## config.mk

```make
export PLATFORM = ihp-sg13g2
export DESIGN_NAME = flex_counter_ud
export DESIGN_NICKNAME = d
export VERILOG_FILES = /design/src/rtl/flex_counter_ud.sv
export SDC_FILE = /design/constraint.sdc
export NUM_CORES = 1
export LEC_CHECK = 0
export BUFFER_PORTS_ARGS = -buffer_cell sg13g2_buf_2
export CAP_MARGIN = 20
export CORE_MARGIN = 18
export CORE_UTILIZATION = 63
export DETAILED_ROUTE_END_ITERATION = 12
export HOLD_SLACK_MARGIN = 0.12
export PLACE_DENSITY_LB_ADDON = 0.12
export SYNTH_ARGS = -nofsm -noshare
export SYNTH_HDL_FRONTEND = slang
export SYNTH_SLANG_ARGS = --single-unit
```

## constraint.sdc

```tcl
create_clock -name clk -period 3.3 [get_ports clk]
set_input_delay 0.66 -clock clk [delete_from_list [all_inputs] [get_ports clk]]
set_output_delay 0.66 -clock clk [all_outputs]
set_load 0.01 [all_outputs]
```

## src/rtl/flex_counter_ud.sv

```systemverilog
// Up/down flex counter with parallel load, one-shot stop and a registered wrap pulse.
// Define FLEX_COUNTER_WRAP_CNT_EN to add the saturating wrap_count output (WRAP_W bits).
module flex_counter_ud #(
    parameter int SIZE = 8
`ifdef FLEX_COUNTER_WRAP_CNT_EN
    ,
    parameter int WRAP_W = 8
`endif
) (
    input  logic            clk,
    input  logic            n_rst,
    input  logic            clear,
    input  logic            load,
    input  logic [SIZE-1:0] load_val,
    input  logic            count_enable,
    input  logic            up_down,
    input  logic            oneshot,
    input  logic [SIZE-1:0] rollover_val,
    output logic [SIZE-1:0] count_out,
    output logic            rollover_flag,
    output logic            wrap_pulse
`ifdef FLEX_COUNTER_WRAP_CNT_EN
    ,
    output logic [WRAP_W-1:0] wrap_count
`endif
);

    logic [SIZE-1:0] term_val;
    logic [SIZE-1:0] count_next;
    logic            wrap;
    logic            range_valid;

    assign range_valid = (rollover_val != '0);
    assign term_val    = up_down ? rollover_val : SIZE'(1);

    // Greater/less-or-equal compares let an out-of-range loaded value wrap on the next step.
    always_comb begin
        count_next = count_out;
        wrap       = 1'b0;
        if (clear) begin
            count_next = '0;
        end else if (load) begin
            count_next = load_val;
        end else if (count_enable && range_valid) begin
            if (oneshot && (count_out == term_val)) begin
                count_next = count_out;
            end else if (up_down) begin
                if (count_out >= rollover_val) begin
                    count_next = SIZE'(1);
                    wrap       = 1'b1;
                end else begin
                    count_next = count_out + SIZE'(1);
                end
            end else begin
                if (count_out <= SIZE'(1)) begin
                    count_next = rollover_val;
                    wrap       = 1'b1;
                end else begin
                    count_next = count_out - SIZE'(1);
                end
            end
        end
    end

    always_ff @(posedge clk or negedge n_rst) begin
        if (!n_rst) begin
            count_out     <= '0;
            rollover_flag <= 1'b0;
            wrap_pulse    <= 1'b0;
        end else begin
            count_out     <= count_next;
            rollover_flag <= range_valid && (count_next == term_val);
            wrap_pulse    <= wrap;
        end
    end

`ifdef FLEX_COUNTER_WRAP_CNT_EN
    always_ff @(posedge clk or negedge n_rst) begin
        if (!n_rst) begin
            wrap_count <= '0;
        end else if (clear) begin
            wrap_count <= '0;
        end else if (wrap && (wrap_count != '1)) begin
            wrap_count <= wrap_count + WRAP_W'(1);
        end
    end
`endif

endmodule
```

## ihp-sg13g2_excerpts/config.mk

```make
# Excerpt of ihp-sg13g2/config.mk
# A value set with ?= is a default, which the design's own settings replace.
export DONT_USE_CELLS += \
sg13g2_lgcp_1 \
sg13g2_sighold \
sg13g2_slgcp_1 \
sg13g2_dfrbp_2
export IO_PLACER_V ?= Metal2
export IO_PLACER_H ?= Metal3
export MIN_ROUTING_LAYER    ?= Metal2
export MAX_ROUTING_LAYER    ?= Metal5
```

## ihp-sg13g2_excerpts/tech.lef

```lef
# Excerpt of ihp-sg13g2/lef/sg13g2_tech.lef
LAYER Metal2
  TYPE ROUTING ;
  DIRECTION VERTICAL ;
  PITCH 0.48 ;
  WIDTH 0.20 ;
END Metal2
LAYER Metal3
  TYPE ROUTING ;
  DIRECTION HORIZONTAL ;
  PITCH 0.42 ;
  WIDTH 0.20 ;
END Metal3
LAYER Metal4
  TYPE ROUTING ;
  DIRECTION VERTICAL ;
  PITCH 0.48 ;
  WIDTH 0.20 ;
END Metal4
LAYER Metal5
  TYPE ROUTING ;
  DIRECTION HORIZONTAL ;
  PITCH 0.42 ;
  WIDTH 0.20 ;
END Metal5
# Excerpt of ihp-sg13g2/lef/sg13g2_stdcell.lef
SITE CoreSite
  CLASS CORE ;
  SIZE 0.48 BY 3.78 ;
END CoreSite
```

## ihp-sg13g2_excerpts/setRC.tcl

```tcl
# Excerpt of ihp-sg13g2/setRC.tcl
# Resistance in kohm and capacitance in pF, per um of wire. Final timing uses extracted values instead.
set_layer_rc -layer Metal2 -resistance 2.53519E-03 -capacitance 1.69121E-04
set_layer_rc -layer Metal3 -resistance 1.54329E-03 -capacitance 1.82832E-04
set_layer_rc -layer Metal4 -resistance 6.31424E-04 -capacitance 1.66454E-04
set_layer_rc -layer Metal5 -resistance 6.84051E-04 -capacitance 8.57431E-05
set_wire_rc -signal -resistance 2.07259E-03 -capacitance 1.73072E-04
set_wire_rc -clock -resistance 2.48603E-03 -capacitance 1.44812E-04
```

## ihp-sg13g2_excerpts/cells.lib

```liberty
/* An excerpt, not the whole library; the values are those that the flow read. It holds, for a
   selection of cell families, the type with the most instances after synthesis of run 1. It also
   covers part of the worst setup path after layout of run 1. Some of that path's arcs have their
   delay table, with only the index points near the path's slews and loads. Of an arc's conditions,
   only those that set its delay on the path are kept. The other tables are samples, cut to their
   first index points. Everything else is left out. */
/* ihp-sg13g2/lib/sg13g2_stdcell_typ_1p20V_25C.lib */
library (sg13g2_stdcell_typ_1p20V_25C) {
  delay_model : table_lookup;
  capacitive_load_unit (1,pf);
  leakage_power_unit : "1pW";
  time_unit : "1ns";
  voltage_unit : "1V";
  nom_temperature : 25;
  nom_voltage : 1.2;
  operating_conditions (sg13g2_stdcell_typ_1p20V_25C) {
    process : 1;
    temperature : 25;
    voltage : 1.2;
  }
  power_lut_template (POWER_7x7ds1) {
    variable_1 : input_transition_time;
    variable_2 : total_output_net_capacitance;
  }
  lu_table_template (TIMING_DELAY_7x7ds1) {
    variable_1 : input_net_transition;
    variable_2 : total_output_net_capacitance;
  }
  cell (sg13g2_a21oi_1) {
    area : 9.072;
    cell_leakage_power : 114.477;
    pin (Y) {
      direction : "output";
      function : "!((A1*A2)+B1)";
    }
    pin (A1) {
      direction : "input";
      capacitance : 0.00301392;
    }
    pin (A2) {
      direction : "input";
      capacitance : 0.00304949;
    }
    pin (B1) {
      direction : "input";
      capacitance : 0.00287829;
    }
  }
  cell (sg13g2_a221oi_1) {
    area : 14.5152;
    pin (Y) {
      direction : "output";
      function : "!((A1*A2)+(B1*B2)+C1)";
      timing () {
        related_pin : "B2";
        timing_sense : negative_unate;
        timing_type : combinational;
        when : "(A1 * !A2 * B1 * !C1)";
        cell_fall (TIMING_DELAY_7x7ds1) {
          index_1 ("0.0966, 0.174, 0.3294");
          index_2 ("0.001, 0.0234, 0.039");
          values ( \
            "0.0800068, 0.18212, 0.247017", \
            "0.100425, 0.214726, 0.282057", \
            "0.129374, 0.268733, 0.343758" \
          );
        }
      }
    }
    pin (A1) {
      direction : "input";
      capacitance : 0.00296655;
    }
    pin (A2) {
      direction : "input";
      capacitance : 0.00300247;
    }
    pin (B1) {
      direction : "input";
      capacitance : 0.00292453;
    }
    pin (B2) {
      direction : "input";
      capacitance : 0.00302059;
    }
    pin (C1) {
      direction : "input";
      capacitance : 0.0028559;
    }
  }
  cell (sg13g2_and2_1) {
    area : 9.072;
    pin (X) {
      direction : "output";
      function : "(A*B)";
      timing () {
        related_pin : "A";
        timing_sense : positive_unate;
        timing_type : combinational;
        cell_fall (TIMING_DELAY_7x7ds1) {
          index_1 ("0.0186, 0.0966, 0.174");
          index_2 ("0.001, 0.0234");
          values ( \
            "0.0563805, 0.112298", \
            "0.0899375, 0.147249", \
            "0.110853, 0.169767" \
          );
        }
      }
    }
    pin (A) {
      direction : "input";
      capacitance : 0.00254256;
    }
    pin (B) {
      direction : "input";
      capacitance : 0.00253612;
    }
  }
  cell (sg13g2_inv_1) {
    area : 5.4432;
    pin (Y) {
      direction : "output";
      function : "!(A)";
      timing () {
        related_pin : "A";
        timing_sense : negative_unate;
        timing_type : combinational;
        cell_rise (TIMING_DELAY_7x7ds1) {
          index_1 ("0.0186, 0.0966, 0.174");
          index_2 ("0.0234, 0.039");
          values ( \
            "0.0848969, 0.128137", \
            "0.127379, 0.172342", \
            "0.16103, 0.211237" \
          );
        }
      }
    }
    pin (A) {
      direction : "input";
      capacitance : 0.00286745;
    }
  }
  cell (sg13g2_nand2b_1) {
    area : 9.072;
    cell_leakage_power : 128.618;
    pin (Y) {
      direction : "output";
      function : "!(!A_N*B)";
    }
    pin (A_N) {
      direction : "input";
      capacitance : 0.00224218;
    }
    pin (B) {
      direction : "input";
      capacitance : 0.00302537;
    }
  }
  cell (sg13g2_nor4_1) {
    area : 10.8864;
    pin (Y) {
      direction : "output";
      function : "!(A+B+C+D)";
      timing () {
        related_pin : "A";
        timing_sense : negative_unate;
        timing_type : combinational;
        cell_rise (TIMING_DELAY_7x7ds1) {
          index_1 ("0.0186, 0.0966");
          index_2 ("0.001, 0.0234");
          values ( \
            "0.11587, 0.382602", \
            "0.141161, 0.408673" \
          );
        }
      }
    }
    pin (A) {
      direction : "input";
      capacitance : 0.00298675;
    }
    pin (B) {
      direction : "input";
      capacitance : 0.003003;
    }
    pin (C) {
      direction : "input";
      capacitance : 0.00297233;
    }
    pin (D) {
      direction : "input";
      capacitance : 0.00283259;
    }
  }
  cell (sg13g2_o21ai_1) {
    area : 9.072;
    cell_leakage_power : 126.64;
    pin (Y) {
      direction : "output";
      function : "!((A1+A2)*B1)";
      internal_power () {
        related_pin : "B1";
        rise_power (POWER_7x7ds1) {
          index_1 ("0.0186, 0.0966, 0.174");
          index_2 ("0.001, 0.0234, 0.039");
          values ( \
            "0.00172614, 0.00224959, 0.00224182", \
            "0.00156982, 0.00200902, 0.00204874", \
            "0.00172095, 0.00186158, 0.00200056" \
          );
        }
      }
    }
    pin (A1) {
      direction : "input";
      capacitance : 0.00337155;
    }
    pin (A2) {
      direction : "input";
      capacitance : 0.0033406;
    }
    pin (B1) {
      direction : "input";
      capacitance : 0.00320963;
    }
  }
}
```

# Cells and area after synthesis of run 1, for the excerpt's cell types
synth_cells_by_type:
  columns: ["lib_cell", "count", "area_um2"]
  rows:
  - ["o21ai_1", 28, 254.0]
  - ["nand2b_1", 19, 172.4]
  - ["a21oi_1", 17, 154.2]
  - ["inv_1", 17, 92.5]
  - ["nor4_1", 9, 98.0]
  - ["and2_1", 8, 72.6]
  - ["a221oi_1", 7, 101.6]
  - ["types not in the excerpt (29)", 130, 1788.8]
  - ["all cells", 235, 2734.1]

# Worst setup path after layout of run 1, arc by arc
# Extracted parasitics: loads include the wires, and delays are computed at the effective capacitance, not at the whole load.
layout_launch:
  path_type: "input port to flip-flop"
  port_arrival_ns: 0.6600
layout_arcs:
  columns: ["lib_cell", "pins", "edges", "input_wire_delay_ns", "in_slew_ns", "fanout", "output_load_pF", "cell_delay_ns"]
  rows:
  - ["buf_2", "A to X", "fall to fall", 0.0000, 0.0001, 4, 0.0128, 0.0682]
  - ["inv_1", "A to Y", "fall to rise", 0.0001, 0.0312, 8, 0.0347, 0.1230]
  - ["buf_1", "A to X", "rise to rise", 0.0004, 0.1450, 7, 0.0312, 0.1842]
  - ["a21oi_1", "B1 to Y", "rise to fall", 0.0002, 0.1331, 1, 0.0040, 0.0612]
  - ["nor4_1", "A to Y", "fall to rise", 0.0000, 0.0568, 2, 0.0111, 0.2488]
  - ["a21oi_2", "A1 to Y", "rise to fall", 0.0001, 0.2389, 7, 0.0308, 0.1852]
  - ["buf_1", "A to X", "fall to fall", 0.0006, 0.1409, 8, 0.0300, 0.1688]
  - ["and2_1", "A to X", "fall to fall", 0.0005, 0.0994, 1, 0.0037, 0.0975]
  - ["a221oi_1", "B2 to Y", "fall to rise", 0.0000, 0.0244, 4, 0.0198, 0.2768]
  - ["xnor2_1", "B to Y", "rise to rise", 0.0003, 0.3023, 1, 0.0048, 0.1586]
  - ["a221oi_1", "B2 to Y", "rise to fall", 0.0000, 0.1122, 1, 0.0078, 0.1158]
  - ["nor4_2", "A to Y", "fall to rise", 0.0000, 0.1031, 1, 0.0020, 0.1440]
layout_path_end:
  t_arrival_ns: 2.4944
  required_ns: 3.3234
  path_slack_ns: 0.8290

==> flow_summary.yaml, run 1 <==
timing:
  tightest_slew_ns: 0.362
  worst_hold_slack_ns: 0.460
  fmax_mhz: 405
  report.final.slew_viol_count: 0
  slew_headroom: 0.856
  drv_fanout: 0
  skew_ns: 0.000975
  min_period_ns: 2.47
  fin_crit_sh: 0.749
  setup_ws_ns: 0.829
  rsz0062_at_grt: "false"
  tns_ns: 0
  hold_violations: 0
  setup_viol: 0
floorplan:
  die_y_um: 102
  die-area_um2: 10400
  io_pins: 33
  die_w_um: 102
  taps: 0
  fp.coreArea_um2: 4190
  start_util: 0.652
  rows: 17
grt:
  use_metal4: 0.000467
  antenna_found_initial: 0
  gr-max-usage-layer: "Metal2"
  use_metal3: 0.140
  track_usage: 0.0889
  grt.overflow.total: 0
  grt_use_metal2: 0.227
  grt_first_pass_wirelength_um: 10700
  grt_pass1_vias: 1753
  grt_max_degree: 9
placement:
  dp.cells: 272
  portBuffers: 32
  pre_cts_ws_ns: 0.713
  globalplace.congestion: 0.508
  dp_hpwl_um: 5540
job:
  cap_violations: 0
detailed_routing:
  dr.first_iter.drc_count: 236
  drc: 0
  ant_nets: 0
  wl_per_cell_um: 24.2
  dr.pass1.iters: 4
  routed_wl_um: 6660
  vias_per_cell: 6.70
  via_count: 1842
synth:
  synth_fp_nets: 258
  ys_warn_count: 1
  synth_cells: 235
  yosysSeqAreaShare: 0.179
  ys_ff_latch: 10
  syn_area_um2: 2730
  synth.avg_cell_area_um2: 11.6
  ys_types: 36
worst_setup_path:
  crit_chain: "buf_2 > inv_1 > buf_1 > a21oi_1 > nor4_1 > a21oi_2 > buf_1 > and2_1 > a221oi_1 > xnor2_1 > a221oi_1 > nor4_2"
  startpoint_type: "input port"
  cp-end-kind: "register"
  path_max_fanout: 8
  crit_slowest_cell: "a221oi_1"
  required_ns: 3.32
  worst-setup-path-type: "in -> reg"
  path_delay_family: "compound AO/OA/AOI/OAI gates"
  crit_arrival_ns: 2.49
  cpPeakStageDelay_ns: 0.28
  critPathBufInv: 4
cts:
  clock_path_buffers: 2
  root_buffer: "buf_2"
  cts_tree: "done"
  clk_latency_ns: 0.15
  cts.sinks: 10
  clk_pin_slew_ns: 0.05
  cts_made_buffers: 3
  cts_hold_buffers: 0
  cts-htree-levels: 1
  post_cts_resized: 0
  cts_setup_buffers: 0
hold_path:
  holdCritPathClass: "reg -> reg"
power_and_ir_drop:
  p_total_mw: 0.380
  intPower_mw: 0.256
  leakagePower_nw: 86.8
  clockPowerShare: 0.106
  combinationalPowerShare: 0.418
  power_density_nw_per_um2: 128
  seq_power_share: 0.477
  netSwitchingPower_mw: 0.125
  swShare: 0.328
  vdd_drop_max_mv: 0.714
run_status:
  outcome: "finished clean"
finish:
  drive_gt1_frac: 0.164
  fillers: 234
  num-nets-final: 300
  area_growth_pct: 8.63
  antenna_cells: 0
  final_cells: 275
-- area by class of cell --
cell class              instances  area (um2)  share of cell area
clock buffers                   3        27.2             0.00916
inverters                      18        99.8              0.0336
multi-input cells             194        1930               0.651
flip-flops and latches         10         490               0.165
repair buffers                 50         421               0.142
-- worst paths after layout --
check	slack (ns)	end	from	cells past startpoint
min reg2reg	0.46	wrap_pulse	count_out[2]	3
max	0.83	rollover_flag	up_down	12
max reg2reg	1.11	rollover_flag	count_out[3]	11
max in group asynchronous	2.35	count_out[5]	n_rst	2
min in group asynchronous	0.68	count_out[0]	n_rst	1
min	0.46	wrap_pulse	count_out[2]	3
-- stage by stage --
stage / util / instance area, um2
6_report: 0.708 / 2970
3_5_place_dp: 0.702 / 2940
5_1_grt: 0.708 / 2970
4_1_cts: 0.708 / 2970
2_1_floorplan: - / 2730
3_3_place_gp: 0.702 / 2940
-- power by group through the flow --
| stage | logic [mW] | clock network, mW | registers, mW |
|---|---|---|---|
| floorplan | 0.114 | 0 | 0.184 |
| global placement | 0.154 | 0 | 0.183 |
| detailed placement | 0.155 | 0 | 0.183 |
| CTS | 0.156 | 0.0409 | 0.181 |
| global route | 0.174 | 0.0457 | 0.182 |
| finish | 0.159 | 0.0402 | 0.181 |
-- flip-flops by register name (all words and copies together) (netlist names) --
signal         flops
count_out          8
rollover_flag      1
wrap_pulse         1
-- cells in the mapped netlist, drive strengths merged --
cell type / number / share of area
xnor2: 3 / 0.016
nor3: 11 / 0.036
nand3b: 2 / 0.0093
and3: 4 / 0.019
inv: 18 / 0.036
dfrbpq: 10 / 0.18
buf: 13 / 0.078
nand2: 15 / 0.041
nor2b: 11 / 0.038
nor2: 15 / 0.040
nor4: 11 / 0.052
or4: 2 / 0.011
nand3: 18 / 0.060
nand4: 7 / 0.028
o21ai: 28 / 0.093
a21o: 2 / 0.0093
nand2b: 20 / 0.068
and4: 2 / 0.011
or3: 2 / 0.010
xor2: 2 / 0.011
a221oi: 7 / 0.037
a22oi: 4 / 0.016
mux2: 2 / 0.014
a21oi: 18 / 0.062
and2: 8 / 0.027
-- worst min-delay path: cells and delay by family (launching register included) --
family	cells	cell delay [ns]
simple gates	2	0.15
flops	1	0.22
compound gates	1	0.07
-- kinds of logic (layout without fill, tap and decap cells) --
family                    count (synthesis)  count (layout)  synth area share
AOI/OAI and AO/OA                        59              59             0.217
xor gates and xnor gates                  5               5            0.0265
buffers and inverters                    31              71             0.114
DFF                                      10              10             0.179
muxes                                     2               2            0.0139
and+or+nand+nor                         128             128             0.449
-- metal layers --
metal,share of wire,up-vias,wire [um]
Metal1,-,926,-
Metal2,0.48,837,3230
Metal3,0.46,79,3040
Metal4,0.059,0,392
Metal5,0,-,0
-- placed cells by master (no fill, tap or decap), types with 2 or more instances in the layout --
master / count
nor4_1: 9
nand4_1: 7
nand3_1: 18
nor2_1: 15
inv_1: 17
a21oi_1: 17
buf_1: 18
nand2b_1: 19
xnor2_1: 3
a22oi_1: 4
and2_1: 8
and4_1: 2
xor2_1: 2
nor4_2: 2
nand3b_1: 2
and3_1: 4
a21o_1: 2
nor2b_1: 10
nand2_1: 14
a221oi_1: 7
nor3_1: 11
buf_2: 35
dfrbpq_1: 10
o21ai_1: 28
Note: power is estimated with default switching activity, not from simulation.
==> run 2: changes to the inputs <==
--- a/config.mk
+++ b/config.mk
@@ -8,7 +8,7 @@
 export BUFFER_PORTS_ARGS = -buffer_cell sg13g2_buf_2
 export CAP_MARGIN = 20
 export CORE_MARGIN = 18
-export CORE_UTILIZATION = 63
+export CORE_UTILIZATION = 53
 export DETAILED_ROUTE_END_ITERATION = 12
 export HOLD_SLACK_MARGIN = 0.12
 export PLACE_DENSITY_LB_ADDON = 0.12
==> constraint.sdc (replaced) <==
create_clock -name clk -period 2.2 [get_ports clk]
set_input_delay 0.44 -clock clk [delete_from_list [all_inputs] [get_ports clk]]
set_output_delay 0.44 -clock clk [all_outputs]
set_load 0.01 [all_outputs]
==> flow_summary.yaml, run 2 (same netlist as run 1, synthesis figures left out) <==
run_status:
  outcome: "finished clean"
timing:
  fmax_mhz: 499
  setup_viol: 0
  rsz0062_at_grt: "false"
  skew_ns: 0.000694
  fin_crit_sh: 0.911
  hold_violations: 0
  tns_ns: 0
  min_period_ns: 2.00
  tightest_slew_ns: 0.300
  report.final.slew_viol_count: 0
  slew_headroom: 0.880
  drv_fanout: 0
  setup_ws_ns: 0.196
finish:
  final_cells: 301
  num-nets-final: 326
  antenna_cells: 0
  layout_common_cells: "buf_1 (41), buf_2 (34), o21ai_1 (28)"
  drive_gt1_frac: 0.159
  layout_commonest_cell: "buf_1"
  final_util: 0.655
  largest_reg_flops: 8
  largest-register: "count_out"
  area_growth_pct: 16.5
  top_regs: "count_out x8, rollover_flag x1, wrap_pulse x1"
detailed_routing:
  wl_metal4_um: 444
  dr.pass1.iters: 4
  top_signal_layer_used: "Metal4"
  wl_per_cell_um: 23.5
  drc: 0
  routed_wl_um: 7060
  metal3_length_um: 3240
  ant_nets: 0
  via_count: 1911
  metal2Wirelength_um: 3380
  dr.first_iter.drc_count: 148
  vias_per_cell: 6.35
worst_setup_path:
  crit_slowest_cell: "a221oi_1"
  cp-end-kind: "register"
  required_ns: 2.23
  crit_arrival_ns: 2.03
  worst-setup-path-type: "in -> reg"
  crit_chain: "buf_2 > nor2b_1 > nor3_1 > a221oi_1 > buf_1 > o21ai_1 > buf_1 > nor3_1 > nor4_1 > a221oi_1 > and2_1 > o21ai_1 > nor4_2"
  startpoint_type: "input port"
  cpPeakStageDelay_ns: 0.26
  path_max_fanout: 7
grt:
  grt_max_degree: 9
  grt.overflow.total: 0
  grt_pass1_vias: 1917
  track_usage: 0.0878
  grt_first_pass_wirelength_um: 11500
  antenna_found_initial: 0
power_and_ir_drop:
  clockPowerShare: 0.138
  power_density_nw_per_um2: 192
  combinationalPowerShare: 0.415
  netSwitchingPower_mw: 0.194
  seq_power_share: 0.447
  intPower_mw: 0.419
  swShare: 0.317
  leakagePower_nw: 110
  vdd_drop_max_mv: 2.36
floorplan:
  taps: 0
  fp.coreArea_um2: 4870
  io_pins: 33
  start_util: 0.562
  die-area_um2: 11600
  rows: 18
  die_w_um: 108
  die_y_um: 108
cts:
  cts_setup_buffers: 0
  root_buffer: "buf_4"
  clk_pin_slew_ns: 0.04
  clock_path_buffers: 2
  cts_tree: "done"
  post_cts_resized: 0
  cts_made_buffers: 3
  cts_hold_buffers: 0
  cts.sinks: 10
  cts-htree-levels: 1
  clk_latency_ns: 0.16
placement:
  pre_cts_ws_ns: 0.0267
  globalplace.congestion: 0.520
  dp.cells: 298
  dp_hpwl_um: 5950
  portBuffers: 32
hold_path:
  holdCritPathClass: "in -> async"
job:
  cap_violations: 0
## run 2: cell count changes in the layout (fill, tap and decap cells not counted), sizes merged
| cell | previous run | this run |
|---|---|---|
| buf | 53 | 79 |
## run 2: worst max-delay path: cells and delay by family
kind	cells	cell delay [ns]
and+or+nand+nor	6	0.58
buffers and inverters	3	0.33
AOI/OAI and AO/OA	4	0.67
## run 2: path summary, 6_finish.rpt
kind / to / cells past startpoint / start / slack (ns)
max: rollover_flag / 13 / rollover_val[3] / 0.20
min: count_out[3] / 1 / n_rst / 0.47
max reg2reg: rollover_flag / 12 / count_out[5] / 0.27
min reg2reg: wrap_pulse / 3 / count_out[2] / 0.50
max in group asynchronous: count_out[5] / 2 / n_rst / 1.49
min in group clk: wrap_pulse / 3 / count_out[2] / 0.50
## run 2: per-stage QoR
step | hold slack (ns) | cell area, um2 | total power [mW]
final | 0.466 | 3190 | 0.613
after global routing | 0.465 | 3190 | 0.650
after CTS | 0.467 | 3190 | 0.611
after detailed placement | 0.480 | 3140 | 0.526
after global placement | 0.479 | 3140 | 0.523
after floorplan | 0.406 | 2730 | 0.447
## run 2: area by class of cell
cell class,instances,area (um2)
multi-input cells,194,1930
clock buffers,3,43.5
repair buffers,76,621
fillers,310,1680
flip-flops and latches,10,490
inverters,18,99.8
## run 2: routing by layer
metal / track usage / vias up
Metal1: - / 982
Metal2: 0.221 / 851
Metal3: 0.138 / 78
Metal4: 0.00296 / 0
Metal5: 0 / -
## run 2: power by group through the flow
stage          sequential, mW  clock (mW)  combinational, mW
2_1_floorplan           0.275           0              0.171
3_3_place_gp            0.277           0              0.247
3_5_place_dp            0.277           0              0.249
4_1_cts                 0.274      0.0867              0.251
5_1_grt                 0.276      0.0927              0.281
6_report                0.274      0.0844              0.254
==> run 3: changes to the inputs <==
--- a/config.mk
+++ b/config.mk
@@ -5,10 +5,11 @@
 export SDC_FILE = /design/constraint.sdc
 export NUM_CORES = 1
 export LEC_CHECK = 0
+export ABC_AREA = 1
 export BUFFER_PORTS_ARGS = -buffer_cell sg13g2_buf_2
 export CAP_MARGIN = 20
 export CORE_MARGIN = 18
-export CORE_UTILIZATION = 53
+export CORE_UTILIZATION = 51
 export DETAILED_ROUTE_END_ITERATION = 12
 export HOLD_SLACK_MARGIN = 0.12
 export PLACE_DENSITY_LB_ADDON = 0.12
==> flow_summary.yaml, run 3 <==
run_status:
  outcome: "finished clean"
worst_setup_path:
  startpoint_type: "input port"
  cpPeakStageDelay_ns: 0.18
  cp-end-kind: "register"
  required_ns: 2.26
  crit_slowest_cell: "buf_1"
  crit_arrival_ns: 1.92
  reg2regPathDepth: 16
  crit_chain: "buf_2 > buf_1 > nand2_1 > inv_1 > nor2_1 > nor3_2 > nand3_1 > nand2b_1 > nand2b_2 > buf_2 > nor3_1 > nand2_1 > nand2_1 > nand3_1 > nand2_1 > nor2_1 > nand2_1 > nor2_1"
  cpMostUsedCell: "nand2_1"
  critPathBufInv: 4
  worst-setup-path-type: "in -> reg"
  cp.depth: 18
  path_delay_family: "simple AND/OR/NAND/NOR gates"
  path_max_fanout: 8
finish:
  fillers: 313
  fin_area_um2: 2730
  final_cells: 266
  layout_common_cells: "nand2_1 (66), buf_2 (36), nor2_1 (22)"
  drive_gt1_frac: 0.259
  num-nets-final: 291
  antenna_cells: 0
  area_growth_pct: 11.6
  layout_commonest_cell: "nand2_1"
  largest-register: "count_out"
  top_regs: "count_out x8, rollover_flag x1, wrap_pulse x1"
  final_util: 0.585
  largest_reg_flops: 8
floorplan:
  io_pins: 33
  taps: 0
  start_util: 0.524
  rows: 18
  die_y_um: 105
  fp.coreArea_um2: 4670
  die_w_um: 105
  die-area_um2: 11100
cts:
  root_buffer: "buf_2"
  clk_pin_slew_ns: 0.07
  cts_hold_buffers: 0
  clock_path_buffers: 2
  cts_made_buffers: 3
  cts_tree: "done"
  clk_latency_ns: 0.17
  cts_setup_buffers: 0
  cts.sinks: 10
  post_cts_resized: 0
  cts-htree-levels: 1
placement:
  placed_cell_area_um2: 2710
  dp.cells: 263
  pre_cts_ws_ns: 0.199
  globalplace.congestion: 0.491
  dp_hpwl_um: 4580
  portBuffers: 32
hold_path:
  hold_depth: 3
  holdCritPathClass: "in -> reg"
detailed_routing:
  metal2Wirelength_um: 2810
  metal3_length_um: 2490
  drc: 0
  dr.pass1.iters: 4
  wl_metal4_um: 196
  via_count: 1514
  vias_per_cell: 5.69
  ant_nets: 0
  wl_per_cell_um: 20.6
  routed_wl_um: 5490
  dr.first_iter.drc_count: 54
timing:
  min_period_ns: 1.86
  worst_hold_slack_ns: 0.460
  tightest_slew_ns: 0.240
  slew_headroom: 0.904
  report.final.slew_viol_count: 0
  fmax_mhz: 539
  setup_viol: 0
  drv_fanout: 0
  setup_ws_ns: 0.343
  hold_violations: 0
  fin_crit_sh: 0.844
  skew_ns: 0.0142
  tns_ns: 0
  rsz0062_at_grt: "false"
power_and_ir_drop:
  vdd_drop_max_mv: 1.57
  power_density_nw_per_um2: 197
  p_total_mw: 0.539
  leakagePower_nw: 127
grt:
  grt_max_degree: 9
  track_usage: 0.0717
  antenna_found_initial: 0
  grt_pass1_vias: 1563
  grt_first_pass_wirelength_um: 8880
  grt.overflow.total: 0
synth:
  ys_dominant_reg_cell: "dfrbpq_1"
  synth.most_common_cell: "nand2_1"
  synth.avg_cell_area_um2: 10.8
  syn_area_um2: 2450
  ys_ff_latch: 10
  ys_types: 26
  synth_top_cell_area_share: 0.200
  yosys.area.top_type: "dfrbpq_1"
  synth_cells: 227
  yosysSeqAreaShare: 0.200
  ys_warn_count: 1
  synth_area_leaders: "dfrbpq_1 (20%), nand2_1 (20%), nand2_2 (8.4%), nand3_1 (7.0%), nor2_1 (6.5%)"
  synth_common_cells: "nand2_1 (66), nor2_1 (22), inv_1 (20)"
  synth_fp_nets: 250
job:
  cap_violations: 0
-- run 3: cell types whose count changed after synthesis, sizes merged, moves of 6 or more --
cell    delta
nor4       -7
inv        +8
a21oi      -6
o21ai     -17
nand2b    -16
xnor2      +7
buf        -9
nor3       -8
nand2     +70
a221oi     -7
and2       -7
nor2      +10
nand4      -6
-- run 3: layout make-up --
type | count | area (um2) | area share
sequential | 10 | 490 | 0.179
multi-input combinational | 187 | 1680 | 0.615
clock buffer | 3 | 27.2 | 0.00996
inverter | 26 | 185 | 0.0677
timing repair buffer | 40 | 350 | 0.128
-- run 3: routing by layer --
metal,global-route usage,part of all wire,vias up
Metal5,0,0,-
Metal4,0.00446,0.036,0
Metal3,0.116,0.45,39
Metal2,0.174,0.51,667
Metal1,-,-,808
-- run 3: cell families (layout without fill, tap and decap cells) --
logic type | count (synthesis) | after routing | synth area share
AO/OA/AOI/OAI | 27 | 27 | 0.105
XOR/XNOR | 10 | 10 | 0.0593
buffers and inverters | 30 | 69 | 0.114
AND/OR/NAND/NOR | 150 | 150 | 0.522
flip-flops | 10 | 10 | 0.200
-- run 3: worst register-to-register path, delay by kind of cell, from the launching register on --
| kind | cells | stage delay [ns] |
|---|---|---|
| AO/OA/AOI/OAI | 1 | 0.05 |
| buffers and inverters | 2 | 0.19 |
| flip-flops | 1 | 0.26 |
| AND/OR/NAND/NOR | 13 | 1.16 |
-- run 3: worst paths after layout --
| check | startpoint | endpoint | slack (ns) |
|---|---|---|---|
| min in group asynchronous | n_rst | count_out[3] | 0.49 |
| max reg2reg | count_out[2] | rollover_flag | 0.46 |
| min reg2reg | count_out[5] | count_out[5] | 0.51 |
| min | load_val[6] | count_out[6] | 0.46 |
| max | up_down | rollover_flag | 0.34 |
| max in group asynchronous | n_rst | count_out[0] | 1.45 |
-- run 3: where the power goes --
part | internal, mW | total [mW] | switching, mW
Clock | 0.0273 | 0.0702 | 0.0428
Combinational | 0.0789 | 0.194 | 0.115
Sequential | 0.260 | 0.275 | 0.0154
Total | 0.366 | 0.539 | 0.174
